<file path="config.mk">
export PLATFORM = ihp-sg13g2
export DESIGN_NAME = inst_rom_arbiter
export DESIGN_NICKNAME = d
export VERILOG_FILES = /design/src/rtl/inst_rom_arbiter.sv
export SDC_FILE = /design/constraint.sdc
export NUM_CORES = 1
export LEC_CHECK = 0
export BUFFER_PORTS_ARGS = -buffer_cell sg13g2_buf_2
export CORE_MARGIN = 17
export CORE_UTILIZATION = 38
export CTS_CLUSTER_SIZE = 5
export DETAILED_ROUTE_END_ITERATION = 10
export GPL_TIMING_DRIVEN = 1
export PLACE_DENSITY = 0.75
export RECOVER_POWER = 100
export REMOVE_ABC_BUFFERS = 1
export SETUP_SLACK_MARGIN = 0.4
export SLEW_MARGIN = 20
export SYNTH_ARGS = -nofsm -noshare
export SYNTH_HDL_FRONTEND = slang
export SYNTH_SLANG_ARGS = --single-unit
</file>
<file path="constraint.sdc">
create_clock -name clk -period 3 [get_ports clk]
set_input_delay 0 -clock clk [delete_from_list [all_inputs] [get_ports clk]]
set_output_delay 0 -clock clk [all_outputs]
set_load 0.01 [all_outputs]
</file>
<file path="src/rtl/inst_rom_arbiter.sv">
// Two-port arbiter for the single-read-port instruction ROM (IF fetch = port 0, aux = port 1).
// Optional macro INST_ARB_ROUND_ROBIN_EN selects round-robin base policy; default is fixed priority to port 0.
module inst_rom_arbiter #(
  parameter int ADDR_W   = 32,
  parameter int DATA_W   = 32,
  parameter int MAX_WAIT = 4
) (
  input  logic              clk,
  input  logic              rst,
  input  logic              p0_req,
  input  logic [ADDR_W-1:0] p0_addr,
  output logic              p0_gnt,
  output logic              p0_rvalid,
  output logic [DATA_W-1:0] p0_rdata,
  input  logic              p1_req,
  input  logic [ADDR_W-1:0] p1_addr,
  output logic              p1_gnt,
  output logic              p1_rvalid,
  output logic [DATA_W-1:0] p1_rdata,
  output logic              rom_ce,
  output logic [ADDR_W-1:0] rom_addr,
  input  logic [DATA_W-1:0] rom_inst,
  output logic              stall_if,
  output logic [8:0]        dbg_state
);

  // Handshake: a port holds req with a stable addr until gnt (same-cycle, combinational);
  // the ROM word for that grant is returned as a one-cycle rvalid pulse on the next cycle.

  localparam logic [3:0] WAIT_LIM = 4'(MAX_WAIT);

  logic [3:0]        wait0, wait1;
  logic              last;
  logic              rvalid0_q, rvalid1_q;
  logic [DATA_W-1:0] rdata0_q, rdata1_q;
  logic              promo0, promo1;
  logic              pick1;

  // pick1 only matters when both ports request in the same cycle.
  always_comb begin
    promo0 = (wait0 >= WAIT_LIM);
    promo1 = (wait1 >= WAIT_LIM);
    pick1  = 1'b0;
    if (promo1 && !promo0) begin
      pick1 = 1'b1;
    end else if (promo0) begin
      pick1 = 1'b0;
    end else begin
`ifdef INST_ARB_ROUND_ROBIN_EN
      pick1 = ~last;
`else
      pick1 = 1'b0;
`endif
    end
  end

  assign p0_gnt   = ~rst & p0_req & (~p1_req | ~pick1);
  assign p1_gnt   = ~rst & p1_req & (~p0_req |  pick1);
  assign rom_ce   = p0_gnt | p1_gnt;
  assign rom_addr = p0_gnt ? p0_addr : (p1_gnt ? p1_addr : '0);
  assign stall_if = p0_req & ~p0_gnt;

  // A response pending during reset is discarded immediately, not one edge later.
  assign p0_rvalid = rvalid0_q & ~rst;
  assign p1_rvalid = rvalid1_q & ~rst;
  assign p0_rdata  = rst ? '0 : rdata0_q;
  assign p1_rdata  = rst ? '0 : rdata1_q;

  assign dbg_state = {last, wait1, wait0};

  always_ff @(posedge clk) begin
    if (rst) begin
      wait0     <= 4'd0;
      wait1     <= 4'd0;
      last      <= 1'b1;
      rvalid0_q <= 1'b0;
      rvalid1_q <= 1'b0;
      rdata0_q  <= '0;
      rdata1_q  <= '0;
    end else begin
      rvalid0_q <= p0_gnt;
      rvalid1_q <= p1_gnt;
      if (p0_gnt) rdata0_q <= rom_inst;
      if (p1_gnt) rdata1_q <= rom_inst;

      if (p0_req && !p0_gnt) wait0 <= (wait0 == 4'hF) ? wait0 : wait0 + 4'd1;
      else                   wait0 <= 4'd0;
      if (p1_req && !p1_gnt) wait1 <= (wait1 == 4'hF) ? wait1 : wait1 + 4'd1;
      else                   wait1 <= 4'd0;

      if (p0_gnt)      last <= 1'b0;
      else if (p1_gnt) last <= 1'b1;
    end
  end

endmodule

</file>
==> results of run 1 <==
metrics by stage:
step                      area (um^2)  worst slack [ns]  total power, W  util (%)  instances
after global routing            10200             0.890         0.00246      56.8        724
after CTS                       10400              1.17         0.00240      58.0        724
after global placement           9400              1.55         0.00169      52.5        667
after detailed placement         9400              1.49         0.00170      52.5        667
after floorplan                  7240              1.18         0.00157         -        422
final                           10200              1.08         0.00237      56.8        724
layer usage:
layer | vias to the layer above | global-route usage (%) | wire length (um)
Metal1 | 1913 | - | -
Metal2 | 1573 | 20.0 | 9050
Metal3 | 67 | 14.3 | 8600
Metal4 | 0 | 0 | 355
Metal5 | - | 0 | 0
repair_timing:
action | in CTS | in global routing
hold buffers | 35 | 0
endpoints found under the hold margin | 69 | 0
resized for setup | 0 | 0
setup buffers | 0 | 0
state kept, by name, summed over array words and instances (netlist names):
signal	flops
rvalid1_q	1
rdata1_q	32
rdata0_q	32
rvalid0_q	1
wait0	4
last	1
wait1	4
cells in the mapped netlist, drive strengths merged (3+ instances only):
cell | count | area share [%]
nand2b | 3 | 0.39
a21oi | 8 | 1.1
nand2 | 4 | 0.41
o21ai | 3 | 0.39
dfrbpq | 75 | 52
nand3 | 4 | 0.52
a21o | 32 | 5.8
nor2 | 6 | 0.67
buf | 27 | 4.3
inv | 40 | 3.1
mux2 | 64 | 17
nor3 | 36 | 4.7
nor2b | 67 | 8.7
cell families after synthesis:
family / synth area share (%)
other: 0.207
multiplexers: 16.6
flip-flops: 52.5
AO/OA/AOI/OAI: 7.31
buffers and inverters: 7.41
AND/OR/NAND/NOR: 16.0
critical path, delay by kind of cell (launching register included):
family / cells / cell delay [ns]
AOI/OAI and AO/OA: 1 / 0.15
DFF: 1 / 0.22
and+or+nand+nor: 3 / 0.49
buffers and inverters: 5 / 0.75
where the power goes:
part	internal, W	total, W	switching, W
Clock	0.000406	0.000666	0.000260
Combinational	0.000152	0.000277	0.000125
Sequential	0.00142	0.00143	0.00000867
worst min path at each step:
stage | from | to | depth (start not counted)
5_1_grt | rom_inst[18] | rdata1_q[18]$_SDFFE_PP0P_ | 3
3_3_place_gp | rom_inst[29] | rdata0_q[29]$_SDFFE_PP0P_ | 2
2_1_floorplan | rst | p0_rvalid | 1
6_report | p0_addr[23] | rom_addr[23] | 3
3_5_place_dp | rom_inst[13] | rdata0_q[13]$_SDFFE_PP0P_ | 2
4_1_cts | p0_addr[5] | rom_addr[5] | 3
final cells by class:
type / count / share of cell area (%)
Sequential cell: 75 / 36.1
Timing Repair Buffer: 280 / 24.8
Clock inverter: 5 / 0.267
Tie cell: 76 / 5.42
Clock buffer: 17 / 3.85
Multi-Input combinational cell: 231 / 27.4
Inverter: 40 / 2.14
==> flow_metrics.env, run 1 <==
export IMPL_leakagePower_nw=540
export IMPL_cts_htree_levels=4
export IMPL_finalCritPeriodShare_pct=64.0
export IMPL_crit_path_end="rom_addr[1]"
export IMPL_drtIter0Drc=182
export IMPL_syn_to_final_growth_pct=45.3
export IMPL_power_density_nw_per_um2=233
export IMPL_worstMarginPinSlew_ns=0.266
export IMPL_grt_pass1_vias=3857
export IMPL_critical_path_startpoint="wait1[2]$_SDFFE_PP0N_"
export IMPL_drive_gt1_share_pct=16.0
export IMPL_cts_max_path_buffers=2
export IMPL_die_area_um2=28800
export IMPL_antenna_found_initial=0
export IMPL_ys_seq_area_share_pct=52.5
export IMPL_fmax_ghz=0.521
export IMPL_drv_cap=0
export IMPL_gp_congestion=0.654
export IMPL_syn_area_um2=7000
export IMPL_cpMostUsedCell="buf_1"
export IMPL_status="finished with violations"
export IMPL_ios=211
export IMPL_drv_slew=0
export IMPL_rrSetupSlack_ns=1.42
export IMPL_holdCritPathClass="in2out"
export IMPL_row_count=35
export IMPL_post_drt_via_cell_ratio=4.91
export IMPL_routed_wl_um=18000
export IMPL_ff_latch_area_um2=3670
export IMPL_start_util_pct=39.1
export IMPL_drv_fanout=1
export IMPL_syn_area_per_cell_um2=18.7
export IMPL_rsz0062_at_grt="false"
export IMPL_wl_per_cell_um=24.9
export IMPL_track_usage_pct=8.42
export IMPL_grt_pass1_wl_um=27000
export IMPL_synthCells=375
export IMPL_clock_latency_ns=0.33
export IMPL_final_cell_mix="buf_1 (146), buf_2 (99), dfrbpq_1 (75), tiehi (75), nor2b_1 (67)"
export IMPL_worstSetupEndpointType="primary output"
export IMPL_port_buffers=210
export IMPL_ys_ff_latch=75
export IMPL_cp_max_fo=7
export IMPL_dp_hpwl_um=14700
export IMPL_die_y_um=170
export IMPL_core_area_um2=17900
export IMPL_layout_commonest_cell="buf_1"
export IMPL_dieWidth_um=170
export IMPL_cts_root_buf="buf_4"
export IMPL_num_vias=3553
export IMPL_fillers=1024
export IMPL_rr_worst_depth=6
export IMPL_cts_buffers=17
export IMPL_synth_flop_cell="dfrbpq_1"
export IMPL_arrival_ns=1.92
export IMPL_cts_clk_slew_worst_paths_ns=0.03
export IMPL_min_period_ns=1.92
export IMPL_grt_max_degree=17
export IMPL_tapCellCount=0
export IMPL_vdd_drop_max_mv=2.38
export IMPL_r2r_end="rdata0_q[27]$_SDFFE_PP0P_"
export IMPL_clock_skew_ns=0.00335
export IMPL_firstDrtPassIters=4
export IMPL_finalHoldViolCount=0
export IMPL_start_kind="register"
export IMPL_multi_input_comb_area_um2=2790
export IMPL_maxSlewHeadroom_pct=89.4
export IMPL_diodes=0
export IMPL_hold_ws_ns=0.229
export IMPL_finalSetupViolCount=0
export IMPL_drc=0
export IMPL_crit_slowest_cell="nor2_1"
export IMPL_crit_chain="or2_1 -> and3_1 -> nor2_1 -> buf_1 -> buf_1 -> buf_1 -> buf_1 -> a21o_1 -> buf_1"
export IMPL_cts_sinks=75
export IMPL_num_nets_final=821
export IMPL_grt_overflow=0
export IMPL_critPathMaxStageDelay_ns=0.23
export IMPL_fin_setup_tns_ns=0
export IMPL_drt_antenna_violating_nets=0
export IMPL_r2r_start="wait1[2]$_SDFFE_PP0N_"
export IMPL_failed_checks="max-fanout violations"
export IMPL_synthDistinctLibCells=24
export IMPL_cp_required_ns=3.00
export IMPL_synth_warnings=1
export IMPL_cts_tree="done"
export IMPL_criticalPathCategory="reg2out"
Power figures use the tool's default switching activity.
==> run 2: changes to the inputs <==
Settings changed: PLACE_DENSITY 0.75 to 0.78.
Clock period 3 ns to 1.65 ns, I/O delays scaled along.
==> flow_metrics.env, run 2 (same netlist as run 1, synthesis figures left out) <==
export IMPL_status="finished with violations"
export IMPL_failed_checks="max-fanout violations"
export IMPL_finalHoldViolCount=0
export IMPL_drv_fanout=1
export IMPL_grt_max_degree=17
export IMPL_diodes=0
export IMPL_finalCritPeriodShare_pct=85.2
export IMPL_rsz0062_at_grt="true"
export IMPL_gp_congestion=0.633
export IMPL_drv_slew=0
export IMPL_fillers=915
export IMPL_tapCellCount=0
export IMPL_cp_required_ns=1.86
export IMPL_min_period_ns=1.41
export IMPL_num_vias=3748
export IMPL_maxSlewHeadroom_pct=90.0
export IMPL_cts_clk_slew_worst_paths_ns=0.04
export IMPL_cp_max_fo=8
export IMPL_fin_setup_tns_ns=0
export IMPL_grt_pass1_vias=3974
export IMPL_hold_ws_ns=0.0678
export IMPL_grt_overflow=0
export IMPL_post_drt_via_cell_ratio=4.96
export IMPL_num_nets_final=853
export IMPL_grt_pass1_wl_um=28100
export IMPL_drc=0
export IMPL_leakagePower_nw=517
export IMPL_core_area_um2=17900
export IMPL_cts_root_buf="buf_4"
export IMPL_multi_input_comb_area_um2=2890
export IMPL_dp_hpwl_um=14300
export IMPL_vdd_drop_max_mv=25.7
export IMPL_cts_htree_levels=4
export IMPL_reg_largest_list="rdata0_q: 32 flops, rdata1_q: 32 flops"
export IMPL_die_y_um=170
export IMPL_final_area_um2=11000
export IMPL_syn_to_final_growth_pct=57.6
export IMPL_worstSetupEndpointType="register"
export IMPL_drv_cap=0
export IMPL_finalPower_w=0.00442
export IMPL_drive_gt1_share_pct=20.6
export IMPL_wl_per_cell_um=25.1
export IMPL_cts_buffers=17
export IMPL_start_util_pct=39.1
export IMPL_port_buffers=210
export IMPL_antenna_found_initial=0
export IMPL_row_count=35
export IMPL_power_density_nw_per_um2=401
export IMPL_layout_commonest_cell="buf_1"
export IMPL_cts_max_path_buffers=2
export IMPL_drtIter0Drc=227
export IMPL_placed_area_um2=9460
export IMPL_cts_tree="done"
export IMPL_arrival_ns=1.61
export IMPL_start_kind="register"
export IMPL_ios=211
export IMPL_criticalPathCategory="reg2reg"
export IMPL_clock_latency_ns=0.33
export IMPL_worstMarginPinSlew_ns=0.249
export IMPL_routed_wl_um=19000
export IMPL_cts_sinks=75
export IMPL_firstDrtPassIters=4
export IMPL_final_cell_mix="buf_1 (157), buf_2 (101), tiehi (75)"
export IMPL_clock_skew_ns=0.00382
export IMPL_ff_latch_area_um2=3680
export IMPL_holdCritPathClass="in2reg"
export IMPL_dieWidth_um=170
export IMPL_finalSetupViolCount=0
export IMPL_drt_antenna_violating_nets=0
export IMPL_fmax_ghz=0.712
export IMPL_die_area_um2=28800
export IMPL_track_usage_pct=8.71
==> run 2: cell types whose count changed in the layout (fill, tap and decap cells not counted), moves of 2 or more <==
cell      previous run  this run
nor3_2               0        14
nor3_1              36        22
buf_16               0        10
buf_8               16        23
buf_2               99       101
dfrbpq_1            75        71
buf_1              146       157
dfrbpq_2             0         4
==> run 2: report_power, final <==
part	switching, W	internal [W]
combinational	0.000252	0.000343
clock	0.000494	0.000738
sequential	0.0000152	0.00258
==> run 2: worst paths after layout <==
| check | startpoint | to | slack, ns | depth (start not counted) |
|---|---|---|---|---|
| worst min register to register | wait1[0]$_SDFFE_PP0N_ | wait1[0]$_SDFFE_PP0N_ | 0.34 | 1 |
| worst max-delay path | wait1[3]$_SDFFE_PP0N_ | rdata1_q[31]$_SDFFE_PP0P_ | 0.24 | 7 |
| worst max register to register | wait1[3]$_SDFFE_PP0N_ | rdata1_q[31]$_SDFFE_PP0P_ | 0.24 | 7 |
| worst min-delay path | p1_req | rvalid0_q$_SDFF_PP0_ | 0.07 | 4 |
==> run 2: layout make-up <==
type	instances	area share, %
repair buffers	312	29.7
flip-flops and latches	75	33.3
multi-input cells	231	26.2
clock inverters	5	0.247
clock buffers	17	3.55
tie cells	76	5.00
inverters	40	1.97
==> run 2: repair_timing <==
item,in CTS,in global routing
endpoints found under the setup margin,70,59
setup buffers,14,12
endpoints found under the hold margin,71,0
hold buffers,36,0
pin swaps,6,16
resized for setup,43,32
==> run 2: critical path, stage by stage (launching register included) <==
cell and delay (ns):
dfrbpq_2 0.18, or2_1 0.12, a21oi_1 0.18, buf_1 0.12, nand2b_1 0.11, buf_4 0.15, buf_1 0.22, mux2_1 0.21
==> run 2: routing by layer <==
layer	vias up	wire length [um]	GRT usage [%]
Metal5	-	1	0
Metal4	2	407	0.189
Metal3	86	8470	14.0
Metal2	1684	10100	21.5
Metal1	1976	-	-
==> run 2: stage by stage <==
step | setup WS, ns | std cells | utilization [%]
6_report | 0.245 | 756 | 61.6
5_1_grt | 0.154 | 756 | 61.6
4_1_cts | 0.374 | 744 | 60.6
3_5_place_dp | 0.333 | 672 | 52.8
3_3_place_gp | 0.409 | 672 | 52.8
2_1_floorplan | -0.172 | 422 | -
==> run 3: changes to the inputs <==
Settings changed: PLACE_DENSITY 0.78 to 0.75.
Clock period 1.65 ns to 1.8 ns, I/O delays scaled along.
==> flow_metrics.env, run 3 (same netlist as run 1, synthesis figures left out) <==
export IMPL_dieWidth_um=170
export IMPL_routed_wl_um=18600
export IMPL_firstDrtPassIters=4
export IMPL_clock_skew_ns=0.00420
export IMPL_layout_setup_ws_ns=0.324
export IMPL_finalSetupViolCount=0
export IMPL_grt_pass1_vias=3838
export IMPL_place_ws_ns=0.399
export IMPL_dp_hpwl_um=14500
export IMPL_post_drt_via_cell_ratio=4.92
export IMPL_drive_gt1_share_pct=19.3
export IMPL_drv_slew=0
export IMPL_holdCritPathClass="in2reg"
export IMPL_cts_buffers=17
export IMPL_rrSetupSlack_ns=0.37
export IMPL_dp_cells=668
export IMPL_cp_required_ns=1.80
export IMPL_r2r_end="rdata1_q[22]$_SDFFE_PP0P_"
export IMPL_ios=211
export IMPL_die_y_um=170
export IMPL_cts_sinks=75
export IMPL_tapCellCount=0
export IMPL_port_buffers=210
export IMPL_drt_antenna_violating_nets=0
export IMPL_stdcell_count=735
export IMPL_maxSlewHeadroom_pct=89.6
export IMPL_num_nets_final=832
export IMPL_grt_overflow=0
export IMPL_hold_end="wait1[0]$_SDFFE_PP0N_"
export IMPL_track_usage_pct=8.59
export IMPL_finalHoldViolCount=0
export IMPL_start_util_pct=39.1
export IMPL_min_from="rst"
export IMPL_layout_commonest_cell="buf_1"
export IMPL_drv_cap=0
export IMPL_vdd_drop_max_mv=4.68
export IMPL_leakagePower_nw=532
export IMPL_diodes=0
export IMPL_rr_worst_depth=6
export IMPL_die_area_um2=28800
export IMPL_grt_pass1_wl_um=27400
export IMPL_criticalPathCategory="in2out"
export IMPL_gp_congestion=0.625
export IMPL_drv_fanout=1
export IMPL_finalCritPeriodShare_pct=82.0
export IMPL_worstSetupEndpointType="primary output"
export IMPL_start_kind="input pin"
export IMPL_rsz0062_at_grt="true"
export IMPL_final_cell_mix="buf_1 (135), buf_2 (113), tiehi (75)"
export IMPL_fmax_ghz=0.677
export IMPL_core_area_um2=17900
export IMPL_antenna_found_initial=0
export IMPL_num_vias=3615
export IMPL_status="finished with violations"
export IMPL_reg_largest_list="rdata0_q: 32 flops, rdata1_q: 32 flops"
export IMPL_cts_tree="done"
export IMPL_cts_htree_levels=4
export IMPL_fillers=992
export IMPL_drtIter0Drc=186
export IMPL_cts_clk_slew_worst_paths_ns=0.03
export IMPL_worstMarginPinSlew_ns=0.260
export IMPL_drc=0
export IMPL_power_density_nw_per_um2=382
export IMPL_failed_checks="max-fanout violations"
export IMPL_cts_root_buf="buf_4"
export IMPL_cp_max_fo=7
export IMPL_hold_ws_ns=0.0699
export IMPL_arrival_ns=1.48
export IMPL_grt_max_degree=17
export IMPL_syn_to_final_growth_pct=49.2
export IMPL_min_period_ns=1.48
export IMPL_clock_latency_ns=0.33
export IMPL_r2r_start="wait1[3]$_SDFFE_PP0N_"
export IMPL_row_count=35
export IMPL_wl_per_cell_um=25.3
export IMPL_hold_depth=4
export IMPL_cts_max_path_buffers=2
[run 3: cell types whose count changed in the layout (fill, tap and decap cells not counted), sizes merged]
| cell | previous run | this run |
|---|---|---|
| buf | 293 | 272 |
| dlygate4sd2 | 0 | 1 |
| dlygate4sd3 | 36 | 35 |
[run 3: how the worst max path moves through the flow]
stage                           from                        to  slack (ns)  depth (start not counted)
2_1_floorplan  wait1[2]$_SDFFE_PP0N_  rdata1_q[0]$_SDFFE_PP0P_       -0.02                          4
3_3_place_gp   wait1[2]$_SDFFE_PP0N_              rom_addr[23]        0.46                          9
3_5_place_dp   wait1[2]$_SDFFE_PP0N_              rom_addr[23]        0.40                          9
4_1_cts        wait1[3]$_SDFFE_PP0N_              rom_addr[23]        0.40                          9
5_1_grt                          rst               rom_addr[9]        0.18                          8
6_report                         rst              rom_addr[19]        0.32                          8
[run 3: area by class of cell]
class / count / area (um^2) / share of cell area (%)
multi-input combinational: 231 / 2800 / 26.8
clock inverter: 5 / 27.2 / 0.261
timing repair buffer: 291 / 2780 / 26.6
clock buffer: 17 / 392 / 3.75
tie: 76 / 552 / 5.28
sequential: 75 / 3680 / 35.2
inverter: 40 / 218 / 2.08
[run 3: per-stage QoR]
| step | utilization [%] | instance area, um^2 | setup TNS, ns | power, W |
|---|---|---|---|---|
| global placement | 52.7 | 9430 | 0 | 0.00283 |
| global route | 58.3 | 10400 | 0 | 0.00413 |
| finish | 58.3 | 10400 | 0 | 0.00399 |
| CTS | 58.9 | 10500 | 0 | 0.00403 |
| floorplan | - | 7240 | -0.708 | 0.00262 |
| detailed placement | 52.7 | 9430 | 0 | 0.00284 |
[run 3: what timing repair did]
action | CTS | global route
hold endpoints to repair | 72 | 0
resized for setup | 23 | 13
setup buffers | 3 | 7
endpoints found under the setup margin | 28 | 31
pin swaps | 1 | 12
hold buffers | 35 | 0
cloned | 0 | 0
[run 3: routing by layer]
layer   up-vias  wire length [um]  global-route usage [%]  share of wire [%]
Metal3       52              8700                    14.2                 47
Metal1     1936                 -                       -                  -
Metal2     1625              9610                    20.9                 52
Metal4        2               254                       0                1.4
Metal5        -                 7                       0              0.038
[run 3: report_power, final]
part	internal [W]	switching, W
clock	0.000677	0.000438
combinational	0.000275	0.000216
sequential	0.00237	0.0000149
[run 3: worst max-delay path: stages]
cell	delay, ns
buf_1	0.13
dlygate4sd3_1	0.50
nand2b_1	0.15
nor2_2	0.10
dlygate4sd2_1	0.21
buf_1	0.14
a21o_1	0.15
buf_2	0.09
